==> config.mk <==
export PLATFORM = ihp-sg13g2
export DESIGN_NAME = uart_rx_controller_flat
export DESIGN_NICKNAME = d
export VERILOG_FILES = /design/src/rtl/uart_rx_controller_pkg.sv /design/src/rtl/uart_rx_controller_if.sv /design/src/rtl/uart_rx_controller_rx_sync.sv /design/src/rtl/uart_rx_controller.sv /design/src/flat_wrapper.sv
export SDC_FILE = /design/constraint.sdc
export NUM_CORES = 1
export LEC_CHECK = 0
export ABC_AREA = 1
export BUFFER_PORTS_ARGS = -buffer_cell sg13g2_buf_4
export CORE_MARGIN = 20
export CORE_UTILIZATION = 52
export DETAILED_ROUTE_END_ITERATION = 12
export GPL_ROUTABILITY_DRIVEN = 0
export PLACE_DENSITY = 0.75
export SYNTH_ARGS = -nofsm -noshare
export SYNTH_HDL_FRONTEND = slang
export SYNTH_HIERARCHICAL = 1
export SYNTH_SLANG_ARGS = --single-unit
==> constraint.sdc <==
create_clock -name clk -period 1.2 [get_ports clk]
set_clock_uncertainty 0.2 [all_clocks]
set_input_delay 0.24 -clock clk [delete_from_list [all_inputs] [get_ports clk]]
set_output_delay 0.24 -clock clk [all_outputs]
set_load 0.01 [all_outputs]
==> src/rtl/uart_rx_controller_pkg.sv <==
// Shared constants, state encoding and small helpers for the UART frame receiver.
package uart_rx_controller_pkg;

    localparam int DEF_DATA_BITS  = 8;
    localparam int DEF_OVERSAMPLE = 16;
    localparam int SYNC_STAGES    = 2;

    typedef enum logic [2:0] {
        ST_IDLE,
        ST_START,
        ST_DATA,
        ST_PARITY,
        ST_STOP
    } rx_state_t;

    // Bit centre within one bit period, counted in oversampling ticks.
    function automatic int centre_tick(input int oversample);
        return oversample / 2;
    endfunction

    // Minimum counter width able to hold 0..n-1 (at least one bit).
    function automatic int cnt_width(input int n);
        return (n > 1) ? $clog2(n) : 1;
    endfunction

endpackage

==> src/rtl/uart_rx_controller_if.sv <==
// Bundle of the receiver's tick/enable/line inputs and its frame result outputs.
interface uart_rx_controller_if #(
    parameter int DATA_BITS = 8
);
    logic                 sample_ENABLE;
    logic                 Rx_EN;
    logic                 RxD;
    logic [DATA_BITS-1:0] Rx_DATA;
    logic                 Rx_VALID;
    logic                 Rx_PERROR;
    logic                 Rx_FERROR;
    logic                 Rx_BUSY;

    modport master (
        output sample_ENABLE,
        output Rx_EN,
        output RxD,
        input  Rx_DATA,
        input  Rx_VALID,
        input  Rx_PERROR,
        input  Rx_FERROR,
        input  Rx_BUSY
    );

    modport slave (
        input  sample_ENABLE,
        input  Rx_EN,
        input  RxD,
        output Rx_DATA,
        output Rx_VALID,
        output Rx_PERROR,
        output Rx_FERROR,
        output Rx_BUSY
    );
endinterface

==> src/rtl/uart_rx_controller_rx_sync.sv <==
// Multi-flop synchronizer for the asynchronous serial line; resets to the idle (high) level.
module uart_rx_controller_rx_sync #(
    parameter int STAGES = 2
) (
    input  logic clk,
    input  logic reset,
    input  logic d,
    output logic q
);
    logic [STAGES-1:0] sync_reg;

    always_ff @(posedge clk or negedge reset) begin
        if (!reset) begin
            sync_reg <= '1;
        end else begin
            sync_reg <= {sync_reg[STAGES-2:0], d};
        end
    end

    assign q = sync_reg[STAGES-1];
endmodule

==> src/rtl/uart_rx_controller.sv <==
// UART 8N-E-1 frame sequencer: start detect, centre sampling, even parity and stop checks.
module uart_rx_controller
    import uart_rx_controller_pkg::*;
#(
    parameter int DATA_BITS  = DEF_DATA_BITS,
    parameter int OVERSAMPLE = DEF_OVERSAMPLE
) (
    input  logic                  clk,
    input  logic                  reset,
    uart_rx_controller_if.slave   rx
);
    localparam int TW = cnt_width(OVERSAMPLE);
    localparam int BW = cnt_width(DATA_BITS);
    localparam logic [TW-1:0] MID_TICK  = TW'(centre_tick(OVERSAMPLE));
    localparam logic [TW-1:0] LAST_TICK = TW'(OVERSAMPLE - 1);
    localparam logic [BW-1:0] LAST_BIT  = BW'(DATA_BITS - 1);

    logic                 rxd_s;
    rx_state_t            state_reg;
    logic [TW-1:0]        tick_cnt_reg;
    logic [BW-1:0]        bit_cnt_reg;
    logic [DATA_BITS-1:0] shift_reg;
    logic                 par_err_reg;
    logic [DATA_BITS-1:0] data_reg;
    logic                 valid_reg;
    logic                 perror_reg;
    logic                 ferror_reg;
    logic                 busy_reg;
    logic                 centre;
    logic                 bit_end;

    uart_rx_controller_rx_sync #(
        .STAGES (SYNC_STAGES)
    ) u_rx_sync (
        .clk   (clk),
        .reset (reset),
        .d     (rx.RxD),
        .q     (rxd_s)
    );

    assign centre  = (tick_cnt_reg == MID_TICK);
    assign bit_end = (tick_cnt_reg == LAST_TICK);

    always_ff @(posedge clk or negedge reset) begin
        if (!reset) begin
            state_reg    <= ST_IDLE;
            tick_cnt_reg <= '0;
            bit_cnt_reg  <= '0;
            shift_reg    <= '0;
            par_err_reg  <= 1'b0;
            data_reg     <= '0;
            valid_reg    <= 1'b0;
            perror_reg   <= 1'b0;
            ferror_reg   <= 1'b0;
            busy_reg     <= 1'b0;
        end else begin
            valid_reg <= 1'b0;
            // Disabling the receiver abandons a frame even if a tick arrives in the same cycle.
            if (state_reg != ST_IDLE && !rx.Rx_EN) begin
                state_reg    <= ST_IDLE;
                tick_cnt_reg <= '0;
                bit_cnt_reg  <= '0;
                busy_reg     <= 1'b0;
            end else if (rx.sample_ENABLE) begin
                if (state_reg != ST_IDLE) begin
                    tick_cnt_reg <= tick_cnt_reg + 1'b1;
                end
                case (state_reg)
                    ST_IDLE: begin
                        // The detection tick counts as tick 0 of the start bit.
                        if (rx.Rx_EN && !rxd_s) begin
                            state_reg    <= ST_START;
                            tick_cnt_reg <= TW'(1);
                            bit_cnt_reg  <= '0;
                            busy_reg     <= 1'b1;
                        end
                    end
                    ST_START: begin
                        if (centre && rxd_s) begin
                            state_reg    <= ST_IDLE;
                            tick_cnt_reg <= '0;
                            busy_reg     <= 1'b0;
                        end else if (bit_end) begin
                            state_reg <= ST_DATA;
                        end
                    end
                    ST_DATA: begin
                        if (centre) begin
                            shift_reg <= {rxd_s, shift_reg[DATA_BITS-1:1]};
                        end else if (bit_end) begin
                            if (bit_cnt_reg == LAST_BIT) begin
                                bit_cnt_reg <= '0;
                                state_reg   <= ST_PARITY;
                            end else begin
                                bit_cnt_reg <= bit_cnt_reg + 1'b1;
                            end
                        end
                    end
                    ST_PARITY: begin
                        if (centre) begin
                            par_err_reg <= rxd_s ^ (^shift_reg);
                        end else if (bit_end) begin
                            state_reg <= ST_STOP;
                        end
                    end
                    ST_STOP: begin
                        // Finish at the stop-bit centre so a new start bit can follow immediately.
                        if (centre) begin
                            data_reg     <= shift_reg;
                            perror_reg   <= par_err_reg;
                            ferror_reg   <= ~rxd_s;
                            valid_reg    <= 1'b1;
                            state_reg    <= ST_IDLE;
                            tick_cnt_reg <= '0;
                            busy_reg     <= 1'b0;
                        end
                    end
                    default: begin
                        state_reg    <= ST_IDLE;
                        tick_cnt_reg <= '0;
                        busy_reg     <= 1'b0;
                    end
                endcase
            end
        end
    end

    assign rx.Rx_DATA   = data_reg;
    assign rx.Rx_VALID  = valid_reg;
    assign rx.Rx_PERROR = perror_reg;
    assign rx.Rx_FERROR = ferror_reg;
    assign rx.Rx_BUSY   = busy_reg;

endmodule

==> src/flat_wrapper.sv <==
// flat-port wrapper written by rule: the top's interface ports become plain ports
module uart_rx_controller_flat import uart_rx_controller_pkg::*;
#(
    parameter int DATA_BITS  = DEF_DATA_BITS,
    parameter int OVERSAMPLE = DEF_OVERSAMPLE
)
  (clk, reset, rx_sample_ENABLE, rx_Rx_EN, rx_RxD, rx_Rx_DATA, rx_Rx_VALID, rx_Rx_PERROR, rx_Rx_FERROR, rx_Rx_BUSY);
  uart_rx_controller_if #(.DATA_BITS(DATA_BITS)) rx_i ();
  input  logic clk;
  input  logic reset;
  input wire logic [$bits(rx_i.sample_ENABLE)-1:0] rx_sample_ENABLE;
  input wire logic [$bits(rx_i.Rx_EN)-1:0] rx_Rx_EN;
  input wire logic [$bits(rx_i.RxD)-1:0] rx_RxD;
  output wire logic [$bits(rx_i.Rx_DATA)-1:0] rx_Rx_DATA;
  output wire logic [$bits(rx_i.Rx_VALID)-1:0] rx_Rx_VALID;
  output wire logic [$bits(rx_i.Rx_PERROR)-1:0] rx_Rx_PERROR;
  output wire logic [$bits(rx_i.Rx_FERROR)-1:0] rx_Rx_FERROR;
  output wire logic [$bits(rx_i.Rx_BUSY)-1:0] rx_Rx_BUSY;
  assign rx_i.sample_ENABLE = rx_sample_ENABLE;
  assign rx_i.Rx_EN = rx_Rx_EN;
  assign rx_i.RxD = rx_RxD;
  assign rx_Rx_DATA = rx_i.Rx_DATA;
  assign rx_Rx_VALID = rx_i.Rx_VALID;
  assign rx_Rx_PERROR = rx_i.Rx_PERROR;
  assign rx_Rx_FERROR = rx_i.Rx_FERROR;
  assign rx_Rx_BUSY = rx_i.Rx_BUSY;
  uart_rx_controller #(.DATA_BITS(DATA_BITS), .OVERSAMPLE(OVERSAMPLE)) u_core (.clk(clk), .reset(reset), .rx(rx_i));
endmodule
* Word-level counts from Yosys, hierarchy flattened
Index checks and enable logic that the tools add are counted.
** Cells by class
- Eq/ne operators :: 17
- Reduce and logical (&&, ||, !) cells :: 17
- Bitwise gates (word level) :: 3
- Add/sub/neg operators :: 2
- Multiplexer cells :: 36
** Operators with widths (number)
- 3-bit 2-to-1 mux :: 17
- 4-bit 2-to-1 mux :: 6
- 3-bit by 1-bit != test with 1-bit output (second input constant) :: 6
- 4-bit case mux with 4 select lines :: 1
- 3-bit case mux with 5 select lines :: 1
- 4-bit AND reduction :: 3
- 5-bit AND reduction :: 2
- 1-bit 2-to-1 mux :: 9
- 9-bit AND reduction :: 1
- 4-bit == test (second input constant) :: 2
- 8-bit parity :: 1
- 3-bit by 2-bit == test with 1-bit output (second input constant) :: 2
- 3-bit == test (second input constant) :: 2
- 3-bit != test (second input constant) :: 2
- 3-bit case mux with 2 select lines :: 1
- 3-bit nonzero test :: 2
- 4-bit by 1-bit adder with 4-bit output (second input constant) :: 1
- 4-bit by 1-bit != test with 1-bit output (second input constant) :: 1
- 1-bit case mux with 4 select lines :: 1
- 3-bit by 1-bit adder with 3-bit output (second input constant) :: 1
- 3-bit by 1-bit == test with 1-bit output (second input constant) :: 1
- 1-bit logical AND :: 3
- 3-bit zero test :: 1
- 1-bit zero test :: 2
- 5 further kinds :: 6
** Storage, ports and cells
- Word-level logic and storage cells :: 86
- Bits in registers :: 33
- Input bits :: 5
- Output and inout port bits :: 12

* Logic depth before layout (Yosys ltp)
Gate-level depths: netlist of run 1.
- Depth after elaboration :: 7
- Gate-level depth with buffers :: 12
- Depth with buffers taken out :: 12

* Cells and area by module
The synthesis of run 1 kept the hierarchy.
** By module, submodules not included
- uart_rx_controller :: cells each 192, sequential area each 1518.7 um^2, area an instance 2890.3 um^2, times used 1
- uart_rx_controller_rx_sync :: cells each 4, sequential area each 98.0 um^2, area an instance 112.5 um^2, times used 1

* Least setup slack after synthesis of run 1
OpenSTA, ideal clock, no wires.
- Kind :: reg2reg
- Start point :: reg u_core.state_reg[1]
- End point :: reg u_core.bit_cnt_reg[0]
- Buffers on the path :: 0
- Setup slack :: 28 ps
- Arrival time :: 841 ps
- Data required time :: 869 ps
- Cell stages (with the launch flop) :: 8
- Setup time :: 131 ps
- Period minus slack after synthesis :: 1172 ps
- Cells stage by stage :: dfrbpq_1 > nor2_2 > nand2_2 > inv_1 > o21ai_1 > nand2_2 > nand3b_1 > o21ai_1
** On the way
- Cells in the longest elaborated chain, start to end :: 4
- Elaborated cells on any way between the ends :: 13
- Classes of those cells :: eq/ne (4); mux (3); reduce/logical (6)
** RTL lines
- from (decl) :: RTL line uart_rx_controller.sv:19 : rx_state_t state_reg;
- from (signal assigned) :: RTL line uart_rx_controller.sv:46 : state_reg <= ST_IDLE;
- from (signal assigned) :: RTL line uart_rx_controller.sv:60 : state_reg <= ST_IDLE;
- from (signal assigned) :: RTL line uart_rx_controller.sv:72 : state_reg <= ST_START;
- 3-bit by 2-bit == test with 1-bit output (tied with other cells) :: RTL line uart_rx_controller.sv:68 : case (state_reg)
- 3-bit case mux with 2 select lines or 1-bit logical AND (tied branches) :: RTL line uart_rx_controller.sv:68, uart_rx_controller.sv:59
- 3-bit 2-to-1 mux (tied with other cells) :: RTL line uart_rx_controller.sv:64 : end else if (rx.sample_ENABLE) begin
- 3-bit 2-to-1 mux or 5-bit AND reduction (tied branches)
- to (signal assigned) :: RTL line uart_rx_controller.sv:95 : bit_cnt_reg <= bit_cnt_reg + 1'b1;
- to (decl) :: RTL line uart_rx_controller.sv:21 : logic [BW-1:0] bit_cnt_reg;
Parallel ways exist; a longest one is shown, timed or not. The select of a mux whose other input is x is not followed.
A chain may end at the register's enable or synchronous reset.

* Worst setup path after layout of run 1
- Start point :: reg u_core.state_reg[1]
- End point :: reg u_core.bit_cnt_reg[2]
The elaborated chain is that of the path after synthesis.

==> results of run 1 <==
==> per-layer routing <==
metal	up-vias	GRT usage (%)	routed length, um
Metal2	652	13.66	2838
Metal4	0	0	69
Metal5	-	0	0
Metal3	23	7.922	2084
Metal1	789	-	-
==> path summary, 6_finish.rpt <==
check,startpoint,end,slack (ns),cells after the start
setup / recovery,u_core/state_reg[1]$_DFFE_PN0P_,u_core/bit_cnt_reg[2]$_DFFE_PN0P_,-0.02,10
hold / removal,reset,u_core/rx.Rx_DATA[3]$_DFFE_PN0P_,0.02,1
setup reg to reg,u_core/state_reg[1]$_DFFE_PN0P_,u_core/bit_cnt_reg[2]$_DFFE_PN0P_,-0.02,10
hold reg to reg,u_core/rx.Rx_DATA[5]$_DFFE_PN0P_,u_core/rx.Rx_DATA[5]$_DFFE_PN0P_,0.10,2
max in group asynchronous,reset,u_core/bit_cnt_reg[1]$_DFFE_PN0P_,0.52,2
min in group clk,rx_sample_ENABLE,u_core/tick_cnt_reg[0]$_DFFE_PN0P_,0.03,3
==> logic make-up (layout without fill, tap and decap cells) <==
| kind of cell | after synthesis | in the layout | synth area share, % |
|---|---|---|---|
| AOI/OAI and AO/OA | 32 | 32 | 9.727 |
| and+or+nand+nor | 97 | 97 | 26.41 |
| buffers and inverters | 26 | 93 | 5.922 |
| DFF | 33 | 33 | 53.84 |
| xor gates and xnor gates | 6 | 6 | 2.900 |
| muxes | 2 | 2 | 1.208 |
==> cells in the mapped netlist <==
library cell | n | share of area [%]
mux2_1 | 2 | 1.2
nand3b_1 | 2 | 0.85
nor2_2 | 2 | 0.73
xor2_1 | 2 | 0.97
dfrbpq_1 | 33 | 54
inv_4 | 1 | 0.36
xnor2_1 | 4 | 1.9
inv_2 | 2 | 0.48
nand2b_1 | 1 | 0.30
o21ai_1 | 24 | 7.3
nor2_1 | 13 | 3.1
nor3_1 | 7 | 2.1
and2_1 | 1 | 0.30
buf_4 | 1 | 0.48
nand2_1 | 53 | 13
nor3_2 | 1 | 0.54
a22oi_1 | 1 | 0.36
buf_8 | 1 | 0.79
nor2b_1 | 1 | 0.30
nand3_1 | 8 | 2.4
inv_1 | 21 | 3.8
nand2_2 | 8 | 2.9
a21oi_1 | 7 | 2.1
==> report_power, final <==
group	internal, mW	switching, mW
Clock	0.292	0.273
Combinational	0.381	0.461
Sequential	1.64	0.0679
==> layout by cell type (no fill, tap or decap), types with 3 or more instances in the layout <==
| cell | netlist | layout |
|---|---|---|
| nand2_1 | 53 | 48 |
| dfrbpq_1 | 33 | 31 |
| buf_4 | 1 | 27 |
| inv_1 | 21 | 25 |
| o21ai_1 | 24 | 24 |
| buf_1 | 0 | 21 |
| nand2_2 | 8 | 13 |
| nand3_1 | 8 | 8 |
| nor2_1 | 13 | 8 |
| nor2_2 | 2 | 7 |
| a21oi_1 | 7 | 6 |
| buf_8 | 1 | 6 |
| buf_2 | 0 | 6 |
| nor3_2 | 1 | 5 |
| inv_2 | 2 | 5 |
| xnor2_1 | 4 | 4 |
| nor3_1 | 7 | 3 |
==> through the flow <==
stage	total power, mW	hold WS (ns)	setup slack, ns	instances
2_1_floorplan	2.134	-0.01642	0.02815	196
3_3_place_gp	2.347	-0.01370	-0.02101	238
3_5_place_dp	2.373	-0.01272	-0.07131	238
4_1_cts	2.962	0.01919	0.003009	256
5_1_grt	3.264	0.01077	-0.09806	263
6_report	3.119	0.02480	-0.01582	263
==> final cells by class <==
type	instances	area (um^2)	area share, %
Timing Repair Buffer	53	642.3	16.66
Clock buffer	9	130.6	3.388
Multi-Input combinational cell	137	1279	33.18
Inverter	24	145.2	3.765
Clock inverter	7	38.10	0.9882
Sequential cell	33	1620	42.02
==> what timing repair did <==
| action | in CTS | in global routing |
|---|---|---|
| endpoints found under the hold margin | 2 | 0 |
| hold buffers | 2 | 0 |
| endpoints found under the setup margin | 6 | 30 |
| setup buffers | 0 | 8 |
| gates resized for setup | 9 | 24 |
| pin swaps | 0 | 8 |
==> impl_metrics.tcl, run 1 <==
set metrics [dict create \
    ir_drop_v 0.006602 \
    fmax_mhz 822.5 \
    fill_cells 252 \
    wl_per_cell_um 18.98 \
    fin_tns_setup_ns -0.02442 \
    cts_buffers 9 \
    drive_above_1_share_pct 27.76 \
    yosysSeqAreaShare_pct 53.84 \
    critical_path_buf_inv_count 2 \
    fin_util_pct 71.24 \
    crit_path_start_kind "flip-flop" \
    routed_wl_um 4992 \
    taps 0 \
    drv_cap 0 \
    die_h_um 116.0 \
    die_w_um 116.0 \
    finalHoldViolations 0 \
    clockBufferDepth 2 \
    cp_cell_sequence "nor2_2, nand2_2, nand2_2, inv_1, nor2_2, nand2_1, nand3b_1, buf_4, nand2_1, o21ai_1" \
    violations "setup timing" \
    antenna_found_initial 0 \
    syn_inst 196 \
    setup_violations 2 \
    slew_headroom_pct 92.49 \
    drc 0 \
    rsz0062_at_grt "yes" \
    grt_max_degree 9 \
    placed_area_um2 3422 \
    nNetsFinal 263 \
    grt_pass1_vias 1409 \
    post-route-min-period_ns 1.216 \
    cpPeakStageDelay_ns 0.21 \
    cp.arrival_ns 1.10 \
    dieArea_um2 13450 \
    layout_setup_ws_ns -0.01582 \
    drt-vias-per-instance 5.567 \
    power_density_nw_per_um2 808.9 \
    vias 1464 \
    antenna_cells 0 \
    initial_core_util_pct 55.48 \
    cpMaxStageDelayCell "dfrbpq_2" \
    synthesis.nets 201 \
    detail-route-antenna-nets 0 \
    grt_overflow 0 \
    status "complete, but fails checks" \
    hpwl_um 3725 \
    min_period_over_period_pct 101.3 \
    port-buffer-count 16 \
    netlist_area_um2 3003 \
    fin_area_um2 3856 \
    drt_iter0_drc 77 \
    avgSynthCellArea_um2 15.32 \
    rows 19 \
    min_path_type "input port to async pin" \
    gr-usage-all-layers_pct 5.212 \
    end_kind "flip-flop" \
    clkLatencyLatePin_ns 0.22 \
    clock-sinks 33 \
    pin_count 17 \
    root_buffer "buf_4" \
    cp_max_fo 6 \
    tritoncts "done" \
    tightest_slew_ns 0.1883 \
    crit_family "simple AND/OR/NAND/NOR gates" \
    leakagePower_nw 123.8 \
    crit_type "flip-flop to flip-flop" \
    drv_slew 0 \
    synthDistinctLibCells 23 \
    synthToLayoutAreaGrowth_pct 28.40 \
    core-area_um2 5412 \
    grt_pass1_wl_um 7920 \
    htree_num_levels 3 \
    first_pass_iters 4 \
    drv_fanout 0 \
    yosysWarnings 5 \
    synth-seq-cells 33 \
    crit_required_ns 1.09 \
    clkTransAtPathRegs_ns 0.04 \
]
(Power assumes the default switching activity.)
==> run 2: changes to the inputs <==
--- a/config.mk
+++ b/config.mk
@@ -12,6 +12,7 @@
 export DETAILED_ROUTE_END_ITERATION = 12
 export GPL_ROUTABILITY_DRIVEN = 0
 export PLACE_DENSITY = 0.75
+export RECOVER_POWER = 100
 export SYNTH_ARGS = -nofsm -noshare
 export SYNTH_HDL_FRONTEND = slang
 export SYNTH_HIERARCHICAL = 1
==> run 2 against run 1 <==
  * The run still ends with setup timing unresolved
  * Die area unchanged
  * Maximum frequency increased by 0.15%
  * Non-clock buffer count unchanged
  * Wire length increased by 0.52%
  * Count of clock-buffer cells in the layout unchanged
  * Combinational power decreased by 0.6%
  * Power decreased by 0.24%
  * Utilization decreased by 0.97 points
  * Sequential share of layout area increased by 0.58 points
  * Sequential power about the same
  * Via count increased by 1.4%
  * Worst hold slack improved by 0.0049 ns
  * Critical endpoint unchanged
  * Largest cell class unchanged
  * Largest power group unchanged
==> impl_metrics.tcl, run 2 (synthesis results as in run 1) <==
set metrics [dict create \
    antenna_cells 0 \
    fmax_mhz 823.8 \
    pin_count 17 \
    leakagePower_nw 123.8 \
    tritoncts "done" \
    rsz0062_at_grt "yes" \
    drv_fanout 0 \
    drv_slew 0 \
    cpMaxStageDelayCell "dfrbpq_2" \
    layout_setup_ws_ns -0.01396 \
    wl_per_cell_um 19.08 \
    nNetsFinal 263 \
    mostFrequentLayoutCells "nand2_1, dfrbpq_1, buf_1, inv_1, o21ai_1" \
    power_density_nw_per_um2 818.2 \
    crit_required_ns 1.09 \
    hpwl_um 3725 \
    grt_pass1_wl_um 7920 \
    root_buffer "buf_4" \
    wl_metal2_um 2815 \
    min_period_over_period_pct 101.2 \
    fin_util_pct 70.26 \
    slew_headroom_pct 91.22 \
    antenna_found_initial 0 \
    holdPathStages 3 \
    critical_path_buf_inv_count 2 \
    cp_max_fo 6 \
    cp.arrival_ns 1.10 \
    die_w_um 116.0 \
    synthToLayoutAreaGrowth_pct 26.65 \
    grt_max_degree 9 \
    clock-sinks 33 \
    metal3WireLength_um 2100 \
    ir_drop_v 0.008082 \
    cp_cell_sequence "nor2_2, nand2_2, nand2_2, inv_1, nor2_2, nand2_1, nand3b_1, buf_4, nand2_1, o21ai_1" \
    holdWs_ns 0.02974 \
    clkTransAtPathRegs_ns 0.04 \
    status "complete, but fails checks" \
    taps 0 \
    first_pass_iters 4 \
    detail-route-antenna-nets 0 \
    dieArea_um2 13450 \
    core-area_um2 5412 \
    end_kind "flip-flop" \
    rows 19 \
    clkLatencyLatePin_ns 0.22 \
    routed_wl_um 5018 \
    crit_path_start_kind "flip-flop" \
    metal4_length_um 102 \
    drive_above_1_share_pct 22.05 \
    fin_tns_setup_ns -0.02449 \
    vias 1485 \
    drv_cap 0 \
    violations "setup timing" \
    min_path_type "input port to flip-flop" \
    cpPeakStageDelay_ns 0.21 \
    preCtsSetupSlack_ns -0.07131 \
    grt_overflow 0 \
    die_h_um 116.0 \
    drc 0 \
    dp.cells 238 \
    initial_core_util_pct 55.48 \
    drt_iter0_drc 67 \
    cts_buffers 9 \
    tightest_slew_ns 0.2201 \
    final_common_cell "nand2_1" \
    clockBufferDepth 2 \
    setup_violations 2 \
    fin_cells 263 \
    cp.depth 10 \
    gr-usage-all-layers_pct 5.212 \
    htree_num_levels 3 \
    finalHoldViolations 0 \
    post-route-min-period_ns 1.214 \
    grt_pass1_vias 1409 \
    port-buffer-count 16 \
    crit_family "simple AND/OR/NAND/NOR gates" \
    worstRegToRegCells 10 \
    drt-vias-per-instance 5.646 \
    crit_type "flip-flop to flip-flop" \
]
==> run 2: changes by cell type in the layout (fill, tap and decap cells not counted) <==
| cell | delta |
|---|---|
| buf_4 | -14 |
| buf_1 | +8 |
| dlygate4sd2_1 | +7 |
| buf_2 | -1 |
==> run 2: cell type report <==
| type | count | area [um^2] |
|---|---|---|
| clock buffers | 9 | 130.6 |
| clock inverters | 7 | 38.10 |
| fillers | 257 | 1609 |
| multi-input cells | 137 | 1279 |
| repair buffers | 53 | 589.7 |
| flip-flops and latches | 33 | 1620 |
| inverters | 24 | 145.2 |
==> run 2: worst register-to-register path: stages, from the launching register on <==
cell	delay (ns)
dfrbpq_2	0.21
nor2_2	0.09
nand2_2	0.09
nand2_2	0.06
inv_1	0.05
nor2_2	0.07
nand2_1	0.06
nand3b_1	0.05
buf_4	0.11
nand2_1	0.06
o21ai_1	0.05
==> run 2: repair_timing <==
action                     CTS  global route
pin swaps                    0             8
setup endpoints to repair    6            30
setup buffers                0             8
hold endpoints to repair     2             0
hold buffers                 2             0
resized for setup            9            24
==> run 2: report_power, final <==
part / total (mW) / switching (mW) / internal [mW]
Sequential: 1.71 / 0.0666 / 1.64
Combinational: 0.837 / 0.461 / 0.376
Clock: 0.564 / 0.272 / 0.292
Total: 3.11 / 0.799 / 2.31
==> run 2: per-stage QoR <==
| stage | instance area [um^2] | total power, mW |
|---|---|---|
| 2_1_floorplan | 3003 | 2.134 |
| 3_3_place_gp | 3422 | 2.347 |
| 3_5_place_dp | 3422 | 2.373 |
| 4_1_cts | 3656 | 2.962 |
| 5_1_grt | 3803 | 3.258 |
| 6_report | 3803 | 3.112 |
==> run 2: worst paths after layout <==
| check | slack, ns | endpoint | startpoint |
|---|---|---|---|
| setup / recovery | -0.01 | u_core/bit_cnt_reg[2]$_DFFE_PN0P_ | u_core/state_reg[1]$_DFFE_PN0P_ |
| hold / removal | 0.03 | u_core/tick_cnt_reg[0]$_DFFE_PN0P_ | rx_sample_ENABLE |
| setup reg to reg | -0.01 | u_core/bit_cnt_reg[2]$_DFFE_PN0P_ | u_core/state_reg[1]$_DFFE_PN0P_ |
| hold reg to reg | 0.09 | u_core/rx.Rx_DATA[5]$_DFFE_PN0P_ | u_core/rx.Rx_DATA[5]$_DFFE_PN0P_ |
| max in group asynchronous | 0.38 | u_core/rx.Rx_DATA[4]$_DFFE_PN0P_ | reset |
| min in group asynchronous | 0.13 | u_core/rx.Rx_DATA[3]$_DFFE_PN0P_ | reset |
==> run 2: metal layers <==
layer | track usage, % | vias up | part of all wire, %
Metal5 | 0 | - | 0
Metal4 | 0 | 0 | 2.0
Metal2 | 13.66 | 666 | 56
Metal3 | 7.922 | 33 | 42
Metal1 | - | 786 | -
